--- config.mk ---
export PLATFORM = ihp-sg13g2
export DESIGN_NAME = fail_logger_flat
export DESIGN_NICKNAME = d
export VERILOG_FILES = /design/src/rtl/fail_log_pkg.sv /design/src/rtl/fail_logger_if.sv /design/src/rtl/fail_log_fifo.sv /design/src/rtl/fail_logger.sv /design/src/flat_wrapper.sv
export SDC_FILE = /design/constraint.sdc
export NUM_CORES = 1
export LEC_CHECK = 0
export ABC_AREA = 1
export CAP_MARGIN = 40
export CORE_MARGIN = 20
export CORE_UTILIZATION = 43
export CTS_CLUSTER_DIAMETER = 100
export DETAILED_ROUTE_END_ITERATION = 8
export DONT_BUFFER_PORTS = 1
export GPL_TIMING_DRIVEN = 0
export SYNTH_ARGS = -nofsm -noshare
export SYNTH_HDL_FRONTEND = slang
export SYNTH_SLANG_ARGS = --single-unit
--- constraint.sdc ---
create_clock -name clk_slow_even -period 2.8 [get_ports clk_slow_even]
set_clock_uncertainty 0.15 [all_clocks]
set_input_delay 0.56 -clock clk_slow_even [delete_from_list [all_inputs] [get_ports clk_slow_even]]
set_output_delay 0.56 -clock clk_slow_even [all_outputs]
set_load 0.01 [all_outputs]
--- src/rtl/fail_log_pkg.sv ---
// Shared types for the failure logger: FSM states, default widths, log entry layout.
package fail_log_pkg;
  localparam int FL_ADDR_W = 10;
  localparam int FL_CNT_W  = 16;

  typedef enum logic [1:0] {S_IDLE, S_SETTLE, S_RUN} fl_state_e;

  typedef struct packed {
    logic                 chan;
    logic [FL_ADDR_W-1:0] addr;
  } log_entry_t;

  function automatic log_entry_t mk_entry(input logic chan, input logic [FL_ADDR_W-1:0] addr);
    mk_entry = '{chan: chan, addr: addr};
  endfunction
endpackage

--- src/rtl/fail_logger_if.sv ---
// Strobe inputs, readout handshake and status outputs of fail_logger.
interface fail_logger_if #(
  parameter int ADDR_W    = 10,
  parameter int CNT_W     = 16,
  parameter int LOG_DEPTH = 16
);
  logic                         arm;
  logic                         error_1;
  logic                         error_2;
  logic [ADDR_W-1:0]            error_address_1;
  logic [ADDR_W-1:0]            error_address_2;
  logic                         rd_en;
  logic                         rd_valid;
  logic [ADDR_W:0]              rd_data;
  logic [$clog2(LOG_DEPTH):0]   log_count;
  logic [CNT_W-1:0]             fail_cnt_1;
  logic [CNT_W-1:0]             fail_cnt_2;
  logic                         dropped;
  logic                         running;

  modport master (
    output arm, error_1, error_2, error_address_1, error_address_2, rd_en,
    input  rd_valid, rd_data, log_count, fail_cnt_1, fail_cnt_2, dropped, running
  );
  modport slave (
    input  arm, error_1, error_2, error_address_1, error_address_2, rd_en,
    output rd_valid, rd_data, log_count, fail_cnt_1, fail_cnt_2, dropped, running
  );
endinterface

--- src/rtl/fail_log_fifo.sv ---
// Dual-push / single-pop FIFO; push_b lands after push_a when both fire. Caller gates pushes on free space.
module fail_log_fifo #(
  parameter int W     = 11,
  parameter int DEPTH = 16
) (
  input  logic                     clk,
  input  logic                     rst,
  input  logic                     i_clr,
  input  logic                     i_push_a,
  input  logic [W-1:0]             i_data_a,
  input  logic                     i_push_b,
  input  logic [W-1:0]             i_data_b,
  input  logic                     i_pop,
  output logic                     o_rd_valid,
  output logic [W-1:0]             o_rd_data,
  output logic [$clog2(DEPTH):0]   o_count
);
  localparam int AW = $clog2(DEPTH);
  localparam int CW = AW + 1;

  logic [W-1:0]  r_mem [DEPTH];
  logic [AW-1:0] r_wp, r_rp;
  logic [CW-1:0] r_count;
  logic          w_pop;

  assign w_pop   = i_pop && (r_count != '0);
  assign o_count = r_count;

  always_ff @(posedge clk) begin
    if (!i_clr) begin
      if (i_push_a) r_mem[r_wp] <= i_data_a;
      if (i_push_b) r_mem[r_wp + AW'(i_push_a)] <= i_data_b;
    end
  end

  always_ff @(posedge clk or posedge rst) begin
    if (rst) begin
      r_wp       <= '0;
      r_rp       <= '0;
      r_count    <= '0;
      o_rd_valid <= 1'b0;
      o_rd_data  <= '0;
    end else if (i_clr) begin
      r_wp       <= '0;
      r_rp       <= '0;
      r_count    <= '0;
      o_rd_valid <= 1'b0;
    end else begin
      r_wp       <= r_wp + AW'(i_push_a) + AW'(i_push_b);
      r_count    <= r_count + CW'(i_push_a) + CW'(i_push_b) - CW'(w_pop);
      o_rd_valid <= w_pop;
      if (w_pop) begin
        o_rd_data <= r_mem[r_rp];
        r_rp      <= r_rp + 1'b1;
      end
    end
  end
endmodule

--- src/rtl/fail_logger.sv ---
// Per-channel failure counter and address logger with arm/settle/run control.
// Optional FAIL_LOG_DEDUP_EN: skip logging a repeat of a channel's last logged address.
module fail_logger
  import fail_log_pkg::*;
#(
  parameter int ADDR_W    = FL_ADDR_W,
  parameter int CNT_W     = FL_CNT_W,
  parameter int LOG_DEPTH = 16,
  parameter int SETTLE    = 5
) (
  input logic          clk_slow_even,
  input logic          reset,
  fail_logger_if.slave bus
);
  localparam int CW = $clog2(LOG_DEPTH) + 1;
  localparam int SW = $clog2(SETTLE + 1);

  fl_state_e     r_state;
  logic [SW-1:0] r_settle;
  logic [CNT_W-1:0] r_cnt1, r_cnt2;
  logic          r_dropped, r_running;
  logic          w_run, w_dup1, w_dup2, w_want1, w_want2, w_wr1, w_wr2, w_drop;
  logic [CW-1:0] w_count, w_free;

`ifdef FAIL_LOG_DEDUP_EN
  logic [ADDR_W-1:0] r_last1, r_last2;
  logic              r_lv1, r_lv2;

  assign w_dup1 = r_lv1 && (r_last1 == bus.error_address_1);
  assign w_dup2 = r_lv2 && (r_last2 == bus.error_address_2);

  always_ff @(posedge clk_slow_even or posedge reset) begin
    if (reset) begin
      r_last1 <= '0; r_lv1 <= 1'b0;
      r_last2 <= '0; r_lv2 <= 1'b0;
    end else if (bus.arm) begin
      r_last1 <= '0; r_lv1 <= 1'b0;
      r_last2 <= '0; r_lv2 <= 1'b0;
    end else begin
      if (w_wr1) begin r_last1 <= bus.error_address_1; r_lv1 <= 1'b1; end
      if (w_wr2) begin r_last2 <= bus.error_address_2; r_lv2 <= 1'b1; end
    end
  end
`else
  assign w_dup1 = 1'b0;
  assign w_dup2 = 1'b0;
`endif

  // Free space is taken before this cycle's pop, so a pop only helps next cycle.
  assign w_run   = (r_state == S_RUN) && !bus.arm;
  assign w_want1 = w_run && bus.error_1 && !w_dup1;
  assign w_want2 = w_run && bus.error_2 && !w_dup2;
  assign w_free  = CW'(LOG_DEPTH) - w_count;
  assign w_wr1   = w_want1 && (w_free != '0);
  assign w_wr2   = w_want2 && (w_free > CW'(w_wr1));
  assign w_drop  = (w_want1 && !w_wr1) || (w_want2 && !w_wr2);

  always_ff @(posedge clk_slow_even or posedge reset) begin
    if (reset) begin
      r_state   <= S_IDLE;
      r_settle  <= '0;
      r_cnt1    <= '0;
      r_cnt2    <= '0;
      r_dropped <= 1'b0;
      r_running <= 1'b0;
    end else if (bus.arm) begin
      r_state   <= S_SETTLE;
      r_settle  <= '0;
      r_cnt1    <= '0;
      r_cnt2    <= '0;
      r_dropped <= 1'b0;
      r_running <= 1'b0;
    end else begin
      case (r_state)
        S_SETTLE: begin
          if (r_settle == SW'(SETTLE - 1)) begin
            r_state   <= S_RUN;
            r_running <= 1'b1;
          end else begin
            r_settle <= r_settle + 1'b1;
          end
        end
        S_RUN: begin
          if (bus.error_1 && (r_cnt1 != '1)) r_cnt1 <= r_cnt1 + 1'b1;
          if (bus.error_2 && (r_cnt2 != '1)) r_cnt2 <= r_cnt2 + 1'b1;
          if (w_drop) r_dropped <= 1'b1;
        end
        default: ;
      endcase
    end
  end

  fail_log_fifo #(.W(ADDR_W + 1), .DEPTH(LOG_DEPTH)) u_fifo (
    .clk        (clk_slow_even),
    .rst        (reset),
    .i_clr      (bus.arm),
    .i_push_a   (w_wr1),
    .i_data_a   ({1'b0, bus.error_address_1}),
    .i_push_b   (w_wr2),
    .i_data_b   ({1'b1, bus.error_address_2}),
    .i_pop      (bus.rd_en && !bus.arm),
    .o_rd_valid (bus.rd_valid),
    .o_rd_data  (bus.rd_data),
    .o_count    (w_count)
  );

  assign bus.log_count  = w_count;
  assign bus.fail_cnt_1 = r_cnt1;
  assign bus.fail_cnt_2 = r_cnt2;
  assign bus.dropped    = r_dropped;
  assign bus.running    = r_running;
endmodule

--- src/flat_wrapper.sv ---
// flat-port wrapper written by rule: the top's interface ports become plain ports
module fail_logger_flat import fail_log_pkg::*;
#(
  parameter int ADDR_W    = FL_ADDR_W,
  parameter int CNT_W     = FL_CNT_W,
  parameter int LOG_DEPTH = 16,
  parameter int SETTLE    = 5
)
  (clk_slow_even, reset, bus_arm, bus_error_1, bus_error_2, bus_error_address_1, bus_error_address_2, bus_rd_en, bus_rd_valid, bus_rd_data, bus_log_count, bus_fail_cnt_1, bus_fail_cnt_2, bus_dropped, bus_running);
  fail_logger_if #(.ADDR_W(ADDR_W), .CNT_W(CNT_W), .LOG_DEPTH(LOG_DEPTH)) bus_i ();
  input logic clk_slow_even;
  input logic reset;
  input wire logic [$bits(bus_i.arm)-1:0] bus_arm;
  input wire logic [$bits(bus_i.error_1)-1:0] bus_error_1;
  input wire logic [$bits(bus_i.error_2)-1:0] bus_error_2;
  input wire logic [$bits(bus_i.error_address_1)-1:0] bus_error_address_1;
  input wire logic [$bits(bus_i.error_address_2)-1:0] bus_error_address_2;
  input wire logic [$bits(bus_i.rd_en)-1:0] bus_rd_en;
  output wire logic [$bits(bus_i.rd_valid)-1:0] bus_rd_valid;
  output wire logic [$bits(bus_i.rd_data)-1:0] bus_rd_data;
  output wire logic [$bits(bus_i.log_count)-1:0] bus_log_count;
  output wire logic [$bits(bus_i.fail_cnt_1)-1:0] bus_fail_cnt_1;
  output wire logic [$bits(bus_i.fail_cnt_2)-1:0] bus_fail_cnt_2;
  output wire logic [$bits(bus_i.dropped)-1:0] bus_dropped;
  output wire logic [$bits(bus_i.running)-1:0] bus_running;
  assign bus_i.arm = bus_arm;
  assign bus_i.error_1 = bus_error_1;
  assign bus_i.error_2 = bus_error_2;
  assign bus_i.error_address_1 = bus_error_address_1;
  assign bus_i.error_address_2 = bus_error_address_2;
  assign bus_i.rd_en = bus_rd_en;
  assign bus_rd_valid = bus_i.rd_valid;
  assign bus_rd_data = bus_i.rd_data;
  assign bus_log_count = bus_i.log_count;
  assign bus_fail_cnt_1 = bus_i.fail_cnt_1;
  assign bus_fail_cnt_2 = bus_i.fail_cnt_2;
  assign bus_dropped = bus_i.dropped;
  assign bus_running = bus_i.running;
  fail_logger #(.ADDR_W(ADDR_W), .CNT_W(CNT_W), .LOG_DEPTH(LOG_DEPTH), .SETTLE(SETTLE)) u_core (.clk_slow_even(clk_slow_even), .reset(reset), .bus(bus_i));
endmodule
==> results of run 1 <==
[per-layer routing]
layer   share of wire [%]  wire length [um]  global-route usage, %
Metal2                 45             27100                   24.7
Metal3                 47             28300                   18.4
Metal4                7.5              4500                  0.751
Metal5               0.53               318                  0.119
[power by group through the flow]
stage               combinational [mW]  sequential [mW]  clock [mW]
finish                           0.800             4.55        2.93
global route                     0.870             4.56        3.05
CTS                              0.783             4.56        2.93
detailed placement               0.780             4.59           0
global placement                 0.694             4.59           0
floorplan                        0.435             4.55           0
[Yosys cell counts, drive strengths merged]
cell type | instances | area, um^2
nand2b | 17 | 176
and3 | 1 | 12.7
xnor2 | 4 | 58.1
xor2 | 2 | 29.0
nand4 | 16 | 174
o21ai | 206 | 1870
nor4 | 2 | 21.8
dfrbpq | 239 | 11700
inv | 245 | 1360
nand2 | 140 | 1050
nand3 | 50 | 454
buf | 126 | 1240
nor2b | 26 | 243
nor2 | 88 | 704
and2 | 1 | 9.07
a221oi | 9 | 131
a21oi | 86 | 786
a22oi | 188 | 2040
nor3 | 26 | 243
a21o | 5 | 63.5
tiehi | 1 | 7.26
[worst max-delay path, cell delays in order]
cell,delay [ns]
buf_2,0.06
buf_1,0.19
inv_2,0.06
buf_1,0.16
nand4_1,0.08
nand2_1,0.05
nand2_1,0.07
nand2_1,0.11
nor2_1,0.11
nand2_1,0.32
nor2_1,0.19
buf_4,0.14
buf_1,0.19
a22oi_1,0.09
o21ai_1,0.06
[kinds of logic after synthesis]
| logic type | after synthesis | share of synthesized area (%) |
|---|---|---|
| XOR/XNOR | 6 | 0.389 |
| AND/OR/NAND/NOR | 367 | 13.8 |
| buffers and inverters | 371 | 11.6 |
| flip-flops | 239 | 52.3 |
| other | 1 | 0.0324 |
| AO/OA/AOI/OAI | 494 | 21.8 |
[sequential cells by signal, indices dropped and copies added, names as in the netlist]
name	cells
u_core.bus.dropped	1
u_core.bus.fail_cnt_1	16
u_core.bus.fail_cnt_2	16
u_core.r_settle	3
u_core.r_state	2
u_core.u_fifo.o_count	5
u_core.u_fifo.o_rd_data	11
u_core.u_fifo.o_rd_valid	1
u_core.u_fifo.r_mem	176
u_core.u_fifo.r_rp	4
u_core.u_fifo.r_wp	4
[worst max-delay path by stage]
| stage | slack, ns | cells past startpoint | startpoint | endpoint |
|---|---|---|---|---|
| final | 0.34 | 15 | bus_arm | u_core.u_fifo.r_mem[2][3] |
| after global routing | 0.15 | 15 | bus_arm | u_core.u_fifo.r_mem[2][2] |
| after CTS | 0.38 | 15 | bus_arm | u_core.u_fifo.r_mem[2][3] |
| after detailed placement | 0.07 | 15 | bus_arm | u_core.u_fifo.r_mem[2][6] |
| after global placement | 0.38 | 1 | reset | u_core.u_fifo.o_rd_data[9] |
| after floorplan | 0.78 | 1 | reset | u_core.bus.dropped |
[final cells by class]
| cell class | instances | area, um^2 |
|---|---|---|
| Inverter | 245 | 1360 |
| Clock buffer | 41 | 1660 |
| Buffer | 126 | 1240 |
| Multi-Input combinational cell | 867 | 8070 |
| Fill cell | 2964 | 24700 |
| Sequential cell | 239 | 11700 |
| Tie cell | 176 | 1280 |
| Timing Repair Buffer | 114 | 827 |
| Clock inverter | 1 | 5.44 |
[placed cells by master, fill, tap and decap left out, drive strengths merged]
| cell type | n |
|---|---|
| a22oi | 188 |
| nand3 | 50 |
| nor3 | 26 |
| nand2 | 140 |
| a221oi | 9 |
| nand4 | 16 |
| buf | 281 |
| dfrbpq | 239 |
| and2 | 1 |
| tiehi | 176 |
| nor2 | 88 |
| and3 | 1 |
| o21ai | 206 |
| a21oi | 86 |
| nor4 | 2 |
| a21o | 5 |
| xor2 | 2 |
| nand2b | 17 |
| nor2b | 26 |
| xnor2 | 4 |
| inv | 246 |
[through the flow]
stage | std cells | instance area [um^2] | hold slack, ns
finish | 1809 | 26200 | 0.131
global route | 1809 | 26200 | 0.151
CTS | 1809 | 26200 | 0.133
detailed placement | 1767 | 24500 | 0.126
global placement | 1653 | 23700 | 0.124
floorplan | 1653 | 23700 | 0.113
==> key figures, run 1 <==
Detailed routing
  • WL/cell: 33.3 um
  • Detail Route Antenna Nets: 0
  • Vias post-DR: 11800
  • Avg Vias per Cell: 6.51
  • Total Routed Length: 60200 um
  • DRC viols: 0
  • Detailed Route Iter0 Violations: 911
  • Drt first pass iters: 5

Global routing
  • Initial antenna violation count: 0
  • Total track usage: 10.8%
  • First-pass GRT wire length: 88100 um
  • Vias in the first global route: 11600
  • Grt total ovfl: 0
  • Largest net degree at the start of global routing: 9

Synthesis
  • YS warnings: 1
  • Register bit total from synthesis: 239
  • Mean cell area of the mapped netlist: 15.1 um^2
  • Sequential share of the synthesized area: 52.3%
  • Synth Instances: 1478
  • Post-synth cell types: 31
  • Mapped Area: 22400 um^2

Floorplanning
  • Well Taps: 0
  • Rows: 59
  • Die W: 268 um
  • Die area: 71900 um^2
  • Core area: 50800 um^2
  • I/O pins: 77
  • Height of the die: 268 um
  • Starting Density: 44.0%

Clock network
  • CTS tree: built
  • H-tree depth: 3
  • # hold bufs at CTS: 0
  • Worst-skew pair later-pin latency: 0.30 ns
  • CTS Buf Count: 39
  • PostCTS Resize Cnt: 0
  • TritonCTS sink count: 239
  • Root Buffer: buf_8
  • Setup Buffers After CTS: 0
  • Clock transition at path regs: 0.03 ns
  • Clock Path Buffers: 3

Placement
  • Pre-CTS WS: 0.0690 ns
  • Port Buf Inserts: 0
  • GPL Wtd Cong: 0.518
  • DP Wirelength: 47800 um

Pwr
  • Switching share of power: 20.8%
  • Sequential Power Share: 55.0%
  • Int Pwr: 6.56 mW
  • Comb pwr share: 9.7%
  • Switch Pwr: 1.73 mW
  • Pwr Density: 317 nW/um^2
  • Final Power: 8.28 mW
  • Peak supply drop: 8.79 mV
  • LEAKAGE: 1670 nW
  • Clock Power Share: 35.4%

STA
  • Worst-margin pin slew: 0.422 ns
  • Final Hold Violating Endpoints: 0
  • Fin worst setup slack: 0.343 ns
  • Pins over their fanout limit: 0
  • TNS Setup: 0 ns
  • Fin crit period: 2.46 ns
  • RSZ-0062 raised after global routing: no
  • Max_slew headroom: 83.2%
  • Max-slew violations: 0
  • Period utilisation layout: 87.7%
  • FMAX: 407 MHz
  • Final setup violating endpoints: 0

Worst setup path
  • Crit path required time: 2.80 ns
  • Critical path type: input pin to register
  • Arrival time worst endpoint: 2.46 ns
  • Critical path capture point type: register
  • CP max FO: 8
  • Startpoint Class: input pin
  • Flop2flop setup slack: 0.57 ns
  • RR Startpoint: u_core.u_fifo.r_rp[1]
  • R2R Path End: u_core.u_fifo.o_rd_data[7]
  • FF-to-FF path depth: 11

Min path
  • Hold Path Depth: 2
  • Hold Startpoint: u_core.r_settle[0]
  • WHS Endpoint: u_core.r_settle[0]
  • Hold Path Class: register to register

Run
  • Total of max-cap violations: 0

Final layout
  • P&R area growth vs syn: 16.8%
  • Core Util, Final: 51.4%
  • # nets final: 1834
  • Inserted Diodes: 0
  • Share of layout cells above drive strength 1: 7.19%

Outcome
  • Outcome: finished, final reports clean
(Power assumes the default switching activity.)
==> run 2: changes to the inputs <==
Settings changed: CTS_BUF_LIST set to sg13g2_buf_8, TNS_END_PERCENT set to 100.
==> run 2 against run 1 <==
Effect of this change:
- combinational power decreased by 0.5%
- final area is 2.7% lower
- die area stayed put
- final cell count unchanged
- routed wire length is 0.11% lower
- global-route usage is essentially flat
- critical endpoint unchanged
- largest power group unchanged
==> key figures, run 2 (same netlist as run 1, synthesis figures left out) <==
Global routing
  • Grt total ovfl: 0 (unchanged)
  • Total track usage: 10.8% (about the same)
  • Vias in the first global route: 11600 (about the same)
  • Initial antenna violation count: 0 (unchanged)
  • First-pass GRT wire length: 87900 um (was 88100 um)
  • Largest net degree at the start of global routing: 9 (unchanged)

Pwr
  • LEAKAGE: 1690 nW (was 1670 nW)
  • Peak supply drop: 8.76 mV (was 8.79 mV)
  • Pwr Density: 287 nW/um^2 (was 317 nW/um^2)

Worst setup path
  • FF-to-FF path depth: 12 (was 11)
  • Critical-path top delay cell: nand2_1 (unchanged)
  • Critical path capture point type: register (unchanged)
  • Most used cell, CP: nand2_1 (unchanged)
  • CP Cell Sequence: buf_2, buf_1, inv_2, buf_1, nand4_1, nand2_1, nand2_1, nand2_1, nor2_1, nand2_1, nor2_1, buf_4, buf_1, a22oi_1, o21ai_1 (unchanged)
  • Critical path type: input pin to register (unchanged)
  • RR Startpoint: u_core.r_state[1] (was u_core.u_fifo.r_rp[1])
  • Slowest stage delay, CP: 0.31 ns (was 0.32 ns)
  • Crit path required time: 2.79 ns (was 2.80 ns)
  • Arrival time worst endpoint: 2.45 ns (was 2.46 ns)
  • CP max FO: 8 (unchanged)
  • Startpoint Class: input pin (unchanged)
  • Critical Path Start: bus_arm (unchanged)

STA
  • Final Hold Violating Endpoints: 0 (unchanged)
  • Final setup violating endpoints: 0 (unchanged)
  • Max-slew violations: 0 (unchanged)
  • FMAX: 407 MHz (about the same)
  • RSZ-0062 raised after global routing: no (unchanged)
  • Final hold slack: 0.133 ns (was 0.131 ns)
  • Fin crit period: 2.46 ns (about the same)
  • Pins over their fanout limit: 0 (unchanged)
  • Max_slew headroom: 84.1% (was 83.2%)
  • TNS Setup: 0 ns (unchanged)
  • Worst-margin pin slew: 0.399 ns (was 0.422 ns)
  • Fin worst setup slack: 0.343 ns (about the same)
  • Period utilisation layout: 87.8% (was 87.7%)

Min path
  • Hold Path Class: register to register (unchanged)
  • Hold Startpoint: u_core.r_settle[0] (unchanged)
  • Hold Path Depth: 2 (unchanged)

Detailed routing
  • WL/cell: 33.2 um (was 33.3 um)
  • Detailed Route Iter0 Violations: 926 (was 911)
  • Drt first pass iters: 5 (unchanged)
  • Total Routed Length: 60100 um (was 60200 um)
  • Avg Vias per Cell: 6.48 (was 6.51)
  • Metal2 Wirelength: 26900 um (was 27100 um)
  • DRC viols: 0 (unchanged)
  • Routed wl Metal4: 4510 um (was 4500 um)
  • Detail Route Antenna Nets: 0 (unchanged)
  • Vias post-DR: 11700 (was 11800)
  • WL Metal3: 28300 um (about the same)

Clock network
  • Clock transition at path regs: 0.03 ns (about the same)
  • # hold bufs at CTS: 0 (unchanged)
  • Clock Path Buffers: 3 (unchanged)
  • PostCTS Resize Cnt: 0 (unchanged)
  • TritonCTS sink count: 239 (unchanged)
  • Setup Buffers After CTS: 0 (unchanged)
  • CTS Buf Count: 39 (unchanged)
  • Root Buffer: buf_8 (unchanged)
  • CTS tree: built (unchanged)
  • Worst-skew pair later-pin latency: 0.28 ns (was 0.30 ns)
  • H-tree depth: 3 (unchanged)

Final layout
  • Inserted Diodes: 0 (unchanged)
  • Core Util, Final: 50.1% (was 51.4%)
  • Reg with most FFs: u_core.u_fifo.r_mem (unchanged)
  • Number of flip-flops under the largest register name: 176 (unchanged)
  • Multi-input gate area: 8070 um^2 (unchanged)
  • Commonest non-fill, non-tap cell in the layout: dfrbpq_1 (unchanged)
  • # nets final: 1834 (unchanged)
  • Share of layout cells above drive strength 1: 7.19% (unchanged)
  • P&R area growth vs syn: 13.7% (was 16.8%)
  • Reg area: 11700 um^2 (unchanged)
  • Post-route design area: 25500 um^2 (was 26200 um^2)
  • Most frequent cells in the layout: dfrbpq_1 (239), inv_1 (229), o21ai_1 (206) (unchanged)
  • Fillers: 3032 (was 2964)

Placement
  • Port Buf Inserts: 0 (unchanged)
  • DP Area: 24500 um^2 (unchanged)
  • DP Wirelength: 47800 um (unchanged)
  • Pre-CTS WS: 0.0690 ns (unchanged)
  • GPL Wtd Cong: 0.518 (unchanged)

Run
  • Total of max-cap violations: 0 (unchanged)

Floorplanning
  • Rows: 59 (unchanged)
  • Die area: 71900 um^2 (unchanged)
  • Core area: 50800 um^2 (unchanged)
  • Well Taps: 0 (unchanged)
  • Starting Density: 44.0% (unchanged)
  • Height of the die: 268 um (unchanged)
  • I/O pins: 77 (unchanged)
  • Die W: 268 um (unchanged)

Outcome
  • Outcome: finished, final reports clean (unchanged)
==> run 2: cell count changes in the layout (fill, tap and decap cells not counted) <==
cell and delta:
buf_8 +32, buf_16 -32
==> run 2: critical path: cells and delay by family <==
kind                   cells  cell delay, ns
AO/OA/AOI/OAI              2            0.16
buffers and inverters      6            0.80
AND/OR/NAND/NOR            7            0.91
==> run 2: routing by layer <==
metal | global-route usage [%] | vias up | part of all wire (%)
Metal5 | 0.119 | - | 0.69
Metal2 | 24.6 | 5451 | 45
Metal4 | 0.751 | 36 | 7.5
Metal3 | 18.4 | 585 | 47
Metal1 | - | 5652 | -
==> run 2: where the power goes <==
group	internal [mW]	total (mW)	switching, mW
logic	0.200	0.796	0.596
registers	4.45	4.54	0.0917
clock network	1.08	1.97	0.891
total	5.73	7.31	1.58
==> run 2: final cells by class <==
type | instances | share of cell area [%]
timing repair buffer | 114 | 3.25
clock inverter | 1 | 0.0214
sequential | 239 | 46.0
inverter | 245 | 5.36
clock buffer | 41 | 3.80
multi-input combinational | 867 | 31.7
buffer | 126 | 4.85
tie | 176 | 5.02
==> run 2: path summary, 6_finish.rpt <==
path	slack (ns)	to
setup / recovery	0.34	u_core.u_fifo.r_mem[2][3]
max in group asynchronous	1.32	u_core.bus.fail_cnt_2[11]
hold / removal	0.13	u_core.r_settle[0]
min in group asynchronous	0.43	u_core.u_fifo.r_rp[1]
hold reg to reg	0.13	u_core.r_settle[0]
setup reg to reg	0.58	u_core.u_fifo.r_mem[9][0]
==> run 2: metrics by stage <==
step / power (mW) / cells
CTS: 7.31 / 1809
floorplan: 4.99 / 1653
detailed placement: 5.37 / 1767
finish: 7.31 / 1809
global placement: 5.28 / 1653
global route: 7.52 / 1809
